[src/rtl/fpu_pkg.sv]
`default_nettype none
// +----------------------------------------------------------------------------+
// | Package     : fpu_pkg                                                       |
// | Description : Shared FPU constants, format widths and sequencer states      |
// | Revision    : 1.0 - initial release                                         |
// +----------------------------------------------------------------------------+
package fpu_pkg;

  localparam int BIAS_D = 1023;
  localparam int BIAS_S = 127;
  localparam int MANT_D = 52;
  localparam int EXP_D  = 11;
  localparam int MANT_S = 23;
  localparam int EXP_S  = 8;

  localparam logic [31:0] c_nan_box = 32'hFFFF_FFFF;

  typedef enum logic [1:0] {
    ST_IDLE  = 2'd0,
    ST_NORM  = 2'd1,
    ST_ROUND = 2'd2,
    ST_DONE  = 2'd3
  } cvt_state_e;

endpackage : fpu_pkg
`default_nettype wire

[src/rtl/fcvt_round.sv]
`default_nettype none
// +----------------------------------------------------------------------------+
// | Module      : fcvt_round                                                    |
// | Description : Round-to-nearest-even packer for a normalized magnitude       |
// | Revision    : 1.0 - initial release                                         |
// +----------------------------------------------------------------------------+
module fcvt_round #(
  parameter int BIAS_D = fpu_pkg::BIAS_D,
  parameter int BIAS_S = fpu_pkg::BIAS_S
) (
  input  logic [63:0] mag,
  input  logic [5:0]  shcnt,
  input  logic        sign,
  input  logic        dbl,
  output logic [63:0] result,
  output logic        nx
);
  import fpu_pkg::*;

  logic [10:0]        w_exp_base;
  logic               w_zero;

  logic [MANT_D-1:0]  w_m_d;
  logic               w_g_d;
  logic               w_st_d;
  logic               w_up_d;
  logic [MANT_D:0]    w_sum_d;
  logic [EXP_D-1:0]   w_exp_d;

  logic [MANT_S-1:0]  w_m_s;
  logic               w_g_s;
  logic               w_st_s;
  logic               w_up_s;
  logic [MANT_S:0]    w_sum_s;
  logic [EXP_S-1:0]   w_exp_s;

  // A normalized non-zero magnitude always has its MSB set.
  assign w_zero     = ~mag[63];
  assign w_exp_base = 11'd63 - {5'd0, shcnt};

  assign w_m_d   = mag[62:11];
  assign w_g_d   = mag[10];
  assign w_st_d  = |mag[9:0];
  assign w_up_d  = w_g_d & (w_st_d | w_m_d[0]);
  assign w_sum_d = {1'b0, w_m_d} + {{MANT_D{1'b0}}, w_up_d};
  // On mantissa carry-out the low field is already all zeros.
  assign w_exp_d = w_exp_base + 11'(BIAS_D) + {10'd0, w_sum_d[MANT_D]};

  assign w_m_s   = mag[62:40];
  assign w_g_s   = mag[39];
  assign w_st_s  = |mag[38:0];
  assign w_up_s  = w_g_s & (w_st_s | w_m_s[0]);
  assign w_sum_s = {1'b0, w_m_s} + {{MANT_S{1'b0}}, w_up_s};
  assign w_exp_s = w_exp_base[7:0] + 8'(BIAS_S) + {7'd0, w_sum_s[MANT_S]};

  always_comb begin
    result = 64'd0;
    nx     = 1'b0;
    if (w_zero) begin
      result = dbl ? 64'd0 : {c_nan_box, 32'd0};
    end else if (dbl) begin
      result = {sign, w_exp_d, w_sum_d[MANT_D-1:0]};
      nx     = w_g_d | w_st_d;
    end else begin
      result = {c_nan_box, sign, w_exp_s, w_sum_s[MANT_S-1:0]};
      nx     = w_g_s | w_st_s;
    end
  end

endmodule : fcvt_round
`default_nettype wire

[src/rtl/fcvt_int2fp_seq.sv]
`default_nettype none
// +----------------------------------------------------------------------------+
// | Module      : fcvt_int2fp_seq                                               |
// | Description : Multi-cycle integer to single/double converter sequencer      |
// | Revision    : 1.0 - initial release                                         |
// +----------------------------------------------------------------------------+
module fcvt_int2fp_seq #(
  parameter int BUS_WIDTH = 64,
  parameter int BIAS_D    = fpu_pkg::BIAS_D,
  parameter int BIAS_S    = fpu_pkg::BIAS_S
) (
  input  logic                 clk,
  input  logic                 rst_n,
  input  logic                 req_valid,
  output logic                 req_ready,
  input  logic [BUS_WIDTH-1:0] req_op,
  input  logic                 req_word,
  input  logic                 req_signed,
  input  logic                 req_dbl,
  input  logic                 kill,
  output logic                 resp_valid,
  input  logic                 resp_ready,
  output logic [BUS_WIDTH-1:0] resp_data,
  output logic                 resp_nx
);
  import fpu_pkg::*;

  cvt_state_e  r_state;
  cvt_state_e  w_state_nxt;

  logic [63:0] r_mag;
  logic [5:0]  r_shcnt;
  logic        r_sign;
  logic        r_dbl;
  logic [63:0] r_resp_data;
  logic        r_resp_nx;

  logic [63:0] w_ext;
  logic        w_sign;
  logic [63:0] w_mag_in;
  logic        w_load;
  logic        w_sh8;
  logic        w_sh1;
  logic        w_cap;
  logic [63:0] w_rnd_result;
  logic        w_rnd_nx;

  assign w_ext = req_word ? (req_signed ? {{32{req_op[31]}}, req_op[31:0]}
                                        : {32'd0, req_op[31:0]})
                          : req_op;
  assign w_sign   = req_signed & w_ext[63];
  assign w_mag_in = w_sign ? (~w_ext + 64'd1) : w_ext;

  always_ff @(posedge clk or negedge rst_n) begin
    if (!rst_n) begin
      r_state <= ST_IDLE;
    end else begin
      r_state <= w_state_nxt;
    end
  end

  always_comb begin
    w_state_nxt = r_state;
    w_load      = 1'b0;
    w_sh8       = 1'b0;
    w_sh1       = 1'b0;
    w_cap       = 1'b0;
    case (r_state)
      ST_IDLE: begin
        if (req_valid) begin
          w_load      = 1'b1;
          w_state_nxt = (w_mag_in == 64'd0) ? ST_ROUND : ST_NORM;
        end
      end
      ST_NORM: begin
        if (r_mag[63:56] == 8'd0) begin
          w_sh8 = 1'b1;
        end else if (!r_mag[63]) begin
          w_sh1 = 1'b1;
        end else begin
          w_state_nxt = ST_ROUND;
        end
      end
      ST_ROUND: begin
        w_cap       = 1'b1;
        w_state_nxt = ST_DONE;
      end
      ST_DONE: begin
        if (resp_ready) begin
          w_state_nxt = ST_IDLE;
        end
      end
      default: w_state_nxt = ST_IDLE;
    endcase
    // A flush overrides everything, including a request offered this cycle.
    if (kill) begin
      w_state_nxt = ST_IDLE;
      w_load      = 1'b0;
      w_sh8       = 1'b0;
      w_sh1       = 1'b0;
      w_cap       = 1'b0;
    end
  end

  always_ff @(posedge clk or negedge rst_n) begin
    if (!rst_n) begin
      r_mag       <= 64'd0;
      r_shcnt     <= 6'd0;
      r_sign      <= 1'b0;
      r_dbl       <= 1'b0;
      r_resp_data <= 64'd0;
      r_resp_nx   <= 1'b0;
    end else begin
      if (w_load) begin
        r_mag   <= w_mag_in;
        r_shcnt <= 6'd0;
        r_sign  <= w_sign;
        r_dbl   <= req_dbl;
      end else if (w_sh8) begin
        r_mag   <= {r_mag[55:0], 8'd0};
        r_shcnt <= r_shcnt + 6'd8;
      end else if (w_sh1) begin
        r_mag   <= {r_mag[62:0], 1'b0};
        r_shcnt <= r_shcnt + 6'd1;
      end
      if (w_cap) begin
        r_resp_data <= w_rnd_result;
        r_resp_nx   <= w_rnd_nx;
      end
    end
  end

  fcvt_round #(
    .BIAS_D (BIAS_D),
    .BIAS_S (BIAS_S)
  ) u_round (
    .mag    (r_mag),
    .shcnt  (r_shcnt),
    .sign   (r_sign),
    .dbl    (r_dbl),
    .result (w_rnd_result),
    .nx     (w_rnd_nx)
  );

  assign req_ready  = (r_state == ST_IDLE);
  assign resp_valid = (r_state == ST_DONE);
  assign resp_data  = r_resp_data;
  assign resp_nx    = r_resp_nx;

endmodule : fcvt_int2fp_seq
`default_nettype wire

[config.mk]
export PLATFORM = asap7
export DESIGN_NAME = fcvt_int2fp_seq
export DESIGN_NICKNAME = d
export VERILOG_FILES = /design/src/rtl/fpu_pkg.sv /design/src/rtl/fcvt_round.sv /design/src/rtl/fcvt_int2fp_seq.sv
export SDC_FILE = /design/constraint.sdc
export NUM_CORES = 1
export LEC_CHECK = 0
export ABC_CLOCK_PERIOD_IN_PS = 564
export CORE_MARGIN = 1.5
export CORE_UTILIZATION = 57
export CORNER = BC
export CTS_CLUSTER_DIAMETER = 5
export CTS_CLUSTER_SIZE = 8
export DETAILED_ROUTE_END_ITERATION = 10
export DONT_BUFFER_PORTS = 1
export GPL_TIMING_DRIVEN = 0
export PLACE_DENSITY_LB_ADDON = 0.25
export SYNTH_ARGS = -nofsm -noshare
export SYNTH_HDL_FRONTEND = slang
export SYNTH_HIERARCHICAL = 1
export SYNTH_MINIMUM_KEEP_SIZE = 0
export SYNTH_SLANG_ARGS = --single-unit
[constraint.sdc]
# times in ps, capacitances in fF
create_clock -name clk -period 564 [get_ports clk]
set_input_delay 56.4 -clock clk [delete_from_list [all_inputs] [get_ports clk]]
set_output_delay 56.4 -clock clk [all_outputs]
set_load 0.5 [all_outputs]
Word-level counts from Yosys, hierarchy flattened:

Cells that the tools add are included.

* bits of input ports: 72
* memory bits (read-only): 0
* memories: 0
* latch bits: 0
* memory bits (writable): 0
* word-level logic and storage cells: 72
* flip-flop bits (word level): 139

* magnitude comparators: 0
* $mul: 0
* add/subtract/negate cells: 10
* reductions and logical operators: 7
* divide/modulo/power cells: 0
* equality and inequality tests: 7
* bitwise logic cells: 8
* shift-type cells: 0
* mux-type cells: 33

Operators with widths (count)
* $mux W64: 9
* $add A64 B1 Y64 const B: 1
* $logic_not A64 Y1: 1
* $not A64 Y64: 1
* $add A52 B1 Y53: 1
* $reduce_or A39 Y1: 1
* $add A23 B1 Y24: 1
* $mux W6: 3
* $mux W1: 14
* $mux W2: 6
* $add A11 B1 Y11: 1
* $add A11 B10 Y11 const B: 1
* $reduce_or A10 Y1: 1
* $add A8 B1 Y8: 1
* $add A8 B7 Y8 const B: 1
* $logic_not A8 Y1: 1
* $pmux W2 S4: 1
* $sub A6 B6 Y7 const A: 1
* $add A6 B1 Y6 const B: 1
* $add A6 B4 Y6 const B: 1
* $ne A3 B2 Y1 const B: 2
* $ne A3 B3 Y1 const B: 2
* $eq A2 B2 Y1 const B: 2
* $or A1 B1 Y1: 4
* 5 further kinds: 7

Depth between registers and ports, before layout:

* depth after elaboration: 10
* mapped depth: 13
* gate-level depth less buffers: 10

Hierarchy:

Netlist, hierarchy kept.

By module, submodules not included
* fcvt_int2fp_seq: instances 1, cells each 1172, area an instance 149.984 um^2
* fcvt_round: instances 1, cells each 361, area an instance 40.926 um^2

Least setup slack after synthesis:

OpenSTA, ideal clock, no wires.

* kind: input to register
* from: input port req_op[5]
* to: register r_state[1]
* path slack: 231.9 ps
* data required time: 549.0 ps
* arrival time: 317.1 ps
* stages on the path: 13
* path buffers: 3
* cells stage by stage: OR4x1 BUFx6f OR4x1 BUFx6f OR3x1 BUFx6f OA31x2 XNOR2x2 AND5x1 AND4x1 AND4x1 NAND2x1 AOI21x1

* longest elaborated chain between the ends: 10

RTL lines
* start: declaration: RTL line fcvt_int2fp_seq.sv:16 `input logic [BUS_WIDTH-1:0] req_op,`
* $mux W64: RTL line fcvt_int2fp_seq.sv:48 `assign w_ext = req_word ? (req_signed ? {{32{req_op[31]}}, req_op[31:0]}`
* $mux W64 (*): RTL line fcvt_int2fp_seq.sv:48
* $not A64 Y64: RTL line fcvt_int2fp_seq.sv:52 `assign w_mag_in = w_sign ? (~w_ext + 64'd1) : w_ext;`
* $add A64 B1 Y64: RTL line fcvt_int2fp_seq.sv:52
* $mux W64 (*): RTL line fcvt_int2fp_seq.sv:52
* $logic_not A64 Y1 (*): RTL line fcvt_int2fp_seq.sv:72 `w_state_nxt = (w_mag_in == 64'd0) ? ST_ROUND : ST_NORM;`
* $mux W2 (*): RTL line fcvt_int2fp_seq.sv:72
* $mux W2 (*): RTL line fcvt_int2fp_seq.sv:70 `if (req_valid) begin`
* $pmux W2 S4 (*): RTL line fcvt_int2fp_seq.sv:68 `case (r_state)`
* $mux W2 (*): RTL line fcvt_int2fp_seq.sv:96 `if (kill) begin`
* end signal: assignment: RTL line fcvt_int2fp_seq.sv:58 `r_state <= w_state_nxt;`
* end: declaration: RTL line fcvt_int2fp_seq.sv:28 `cvt_state_e r_state;`

Mark *: on every way between the ends. The rest lies on a longest branch, timed or not. The select of a mux whose other input is x is not followed.
A chain may end at the register's enable or synchronous reset.

Worst setup path in the final report:

* from: input port req_op[2]
* to: register r_state[0]

The elaborated chain is that of the path after synthesis.

==> metrics <==
Max stage delay cell, worst path=AND4x1; Worst-Margin Slew=between 200 and 250 ps; sink of the worst hold path=r_mag[30]; clock root buffer=BUFx4; HPWL Detailed=3930 µm; Layout Area Growth over Synthesis=8.29%; CTS max path bufs=2; pin count of the biggest net entering global routing=140; CP endpoint kind=register; vias in the first global route=13380; CP arrival=352 ps; die area=roughly 450 µm²; TNS Setup=0 ps; Max Clock Skew=4.47 ps; DRC=0; wl on M2=roughly 1600 µm; Hold Vio Cnt, Final=0; first-pass GRT wire length=7440 µm; leading cell type in the layout, fill and taps excluded=AO21x1; Final Cycle Share=52.6%; row cnt=67; Pwr Total=2.43 mW; CP Cell Sequence=OR4x1, BUFx3, OR4x1, BUFx6f, OR3x1, BUFx6f, OA31x2, XNOR2x2, AND4x1, AND4x1, AND4x1, NAND3x1, AO22x2; H-tree depth=4; Worst setup SP type=input pin; clock slew at reported path FFs=14 ps; # diodes=0; largest family of logic cells by synthesized area=simple AND/OR/NAND/NOR gates; fillers=1847; gpl congestion=0.599; post-layout min period=297 ps; highest-count cells in the layout ignoring fill and taps=170 x AO21x1, 169 x INVx1, 139 x DFFASRHQNx1, 139 x TIEHIx1, 113 x BUFx2; Unique masters post-synth=43; CP startpoint=req_op[2]; R2R cell count=8; via count=15106; Layout Nets=1774; CP required=619 ps; M4 Wirelength=roughly 650 µm; Cell Area, Synth=191 µm²; share of layout cells above drive strength 1=31.0%; Leak=118 nW; Slew Limit Fails=0; total gr overflow=0; post-synth top area share=27.6%; busiest metal layer after global routing=M2; Tot GR Track Use=12.7%; dominant cell type by area after synthesis=DFFASRHQNx1; PD cells=~12000 nW/µm²; R2R setup slack=approximately 270 ps; Synth Instances=between 1500 and 2000; vias per cell=8.17; Worst path top cell family by delay=simple AND/OR/NAND/NOR gates; Ports=~140; worst hold start=req_op[30]; Detailed Route Iter0 Violations=about 370; Clock Latency Late Sink=64 ps; post-route ant nets=0; Largest stage delay, worst path=31 ps; max_cap viols=0; routed length per instance=2.65 µm; relative slew slack=a little over a fifth; RSZ-0062 raised after global routing=false; CORE AREA=330 µm²; Post-CTS Setup Inserts=0; status=finished clean; fmax=3.37 GHz; sequential share of the synthesized area=between 20% and 30%; drt pass-1 iters=6; Adder-Cell Fraction of Synth Area=0%; Critical path buffers and inverters=3; M3 usage=27.2%; WS Path Type=in2reg; Avg Cell Area, Syn=0.125 µm²; compound-gate portion of the synthesized area=26.0%; simple-gate share of the synthesized area=approximately a quarter; total CTS buffers=17; M3 routed WL=2500 µm; Die Y=21.3 µm; #FFs+latches synth=139; GR Util M4=3.30%; Yosys warning count=33; xor/xnor share of the synthesized area=11.2%; worst hold path type=in2reg; Hold Slack=3.77 ps; CTS tree=done; Final setup viols=0; overall routed net length=4910 µm; worst vdd ir=3.64 mV; PortBufs=0; clk sinks=139; Crit Reg-Reg Startpoint=r_mag[42]; r2r endpoint=resp_data[12]; CP max FO=10; WHS Path Cells=2; Synth area leaders=DFFASRHQNx1 28%, AO21x1 7.8%, XNOR2x2 6.3%; starting density of the core=57.8%; GR Util M2=about 29%; Die Wd=21.3 µm; most frequent CP cell=AND4x1
-- area by class of cell --
type                            count  area, µm²  area share [%]
Buffer                            116       9.23            4.46
Clock buffer                       20       3.85            1.86
Clock inverter                     12       1.06           0.515
Inverter                          169       7.39            3.58
Multi-Input combinational cell   1108        122            58.8
Sequential cell                   139       52.7            25.5
Tap cell                          134       3.91            1.89
Tie cell                          139       6.08            2.94
Timing Repair Buffer               12      0.977           0.472
-- Yosys cell counts, drive strengths merged --
| master | instances |
|---|---|
| AO21 | 173 |
| INV | 169 |
| DFFASRHQN | 139 |
| BUF | 116 |
| NAND2 | 103 |
| NOR2 | 89 |
| OA211 | 86 |
| XNOR2 | 76 |
| OR3 | 62 |
| AND2 | 60 |
| XOR2 | 57 |
| AND3 | 53 |
| AND4 | 51 |
| OR4 | 49 |
| OA21 | 47 |
| OAI21 | 36 |
| AO221 | 34 |
| AOI21 | 32 |
| OR2 | 19 |
| AND5 | 18 |
| NOR3 | 10 |
| OA31 | 10 |
| AO22 | 7 |
| NAND3 | 7 |
| OR5 | 7 |
| AOI211 | 6 |
| AO32 | 5 |
| OA22 | 4 |
| AO31 | 3 |
| OAI22 | 3 |
| AO211 | 1 |
| TIEHI | 1 |
-- layer usage --
layer  vias to the layer above  part of all wire (%)
M6                           0                     0
M4                         121                    13
M1                        5560                     -
M3                        1278                    51
M2                        8147                    33
M7                           -                     0
M5                           0                   2.7
-- cells by family (layout without fill, tap and decap cells) --
| family | after synthesis | in the layout |
|---|---|---|
| and+or+nand+nor | 528 | 528 |
| other | 1 | 139 |
| xor gates and xnor gates | 133 | 133 |
| AOI/OAI and AO/OA | 447 | 447 |
| DFF | 139 | 139 |
| buffers and inverters | 285 | 329 |
-- per-stage QoR --
| stage | cells | utilization, % | setup WS, ps | instance area, µm² |
|---|---|---|---|---|
| after floorplan | 1671 | - | 232 | 197 |
| after global placement | 1805 | 60.8 | 209 | 201 |
| after detailed placement | 1805 | 60.8 | 208 | 201 |
| after CTS | 1842 | 62.5 | 271 | 206 |
| after global routing | 1849 | 62.6 | 265 | 207 |
| final | 1849 | 62.6 | 267 | 207 |
-- registers in the layout, summed over array words and instances, names as in the netlist --
name / count
r_state: 2
r_shcnt: 6
resp_data: 64
r_dbl: 1
r_sign: 1
r_mag: 64
resp_nx: 1
-- where the power goes --
part           internal, mW  total [mW]  switching, mW  leakage (nW)
sequential            0.614       0.755          0.141          15.9
clock                 0.203       0.366          0.163          4.43
combinational         0.628        1.31          0.682          97.7
-- worst max path at each step --
| stage | to | cells after the start |
|---|---|---|
| after floorplan | r_state[1] | 13 |
| after global placement | r_state[1] | 13 |
| after detailed placement | r_state[1] | 13 |
| after CTS | r_state[0] | 13 |
| after global routing | resp_data[12] | 8 |
| final | r_state[0] | 13 |
-- what timing repair did --
| action | in CTS | in global routing |
|---|---|---|
| hold buffers | 5 | 7 |
| hold endpoints to repair | 144 | 7 |
| setup endpoints to repair | 0 | 0 |
(Power assumes the default switching activity.)
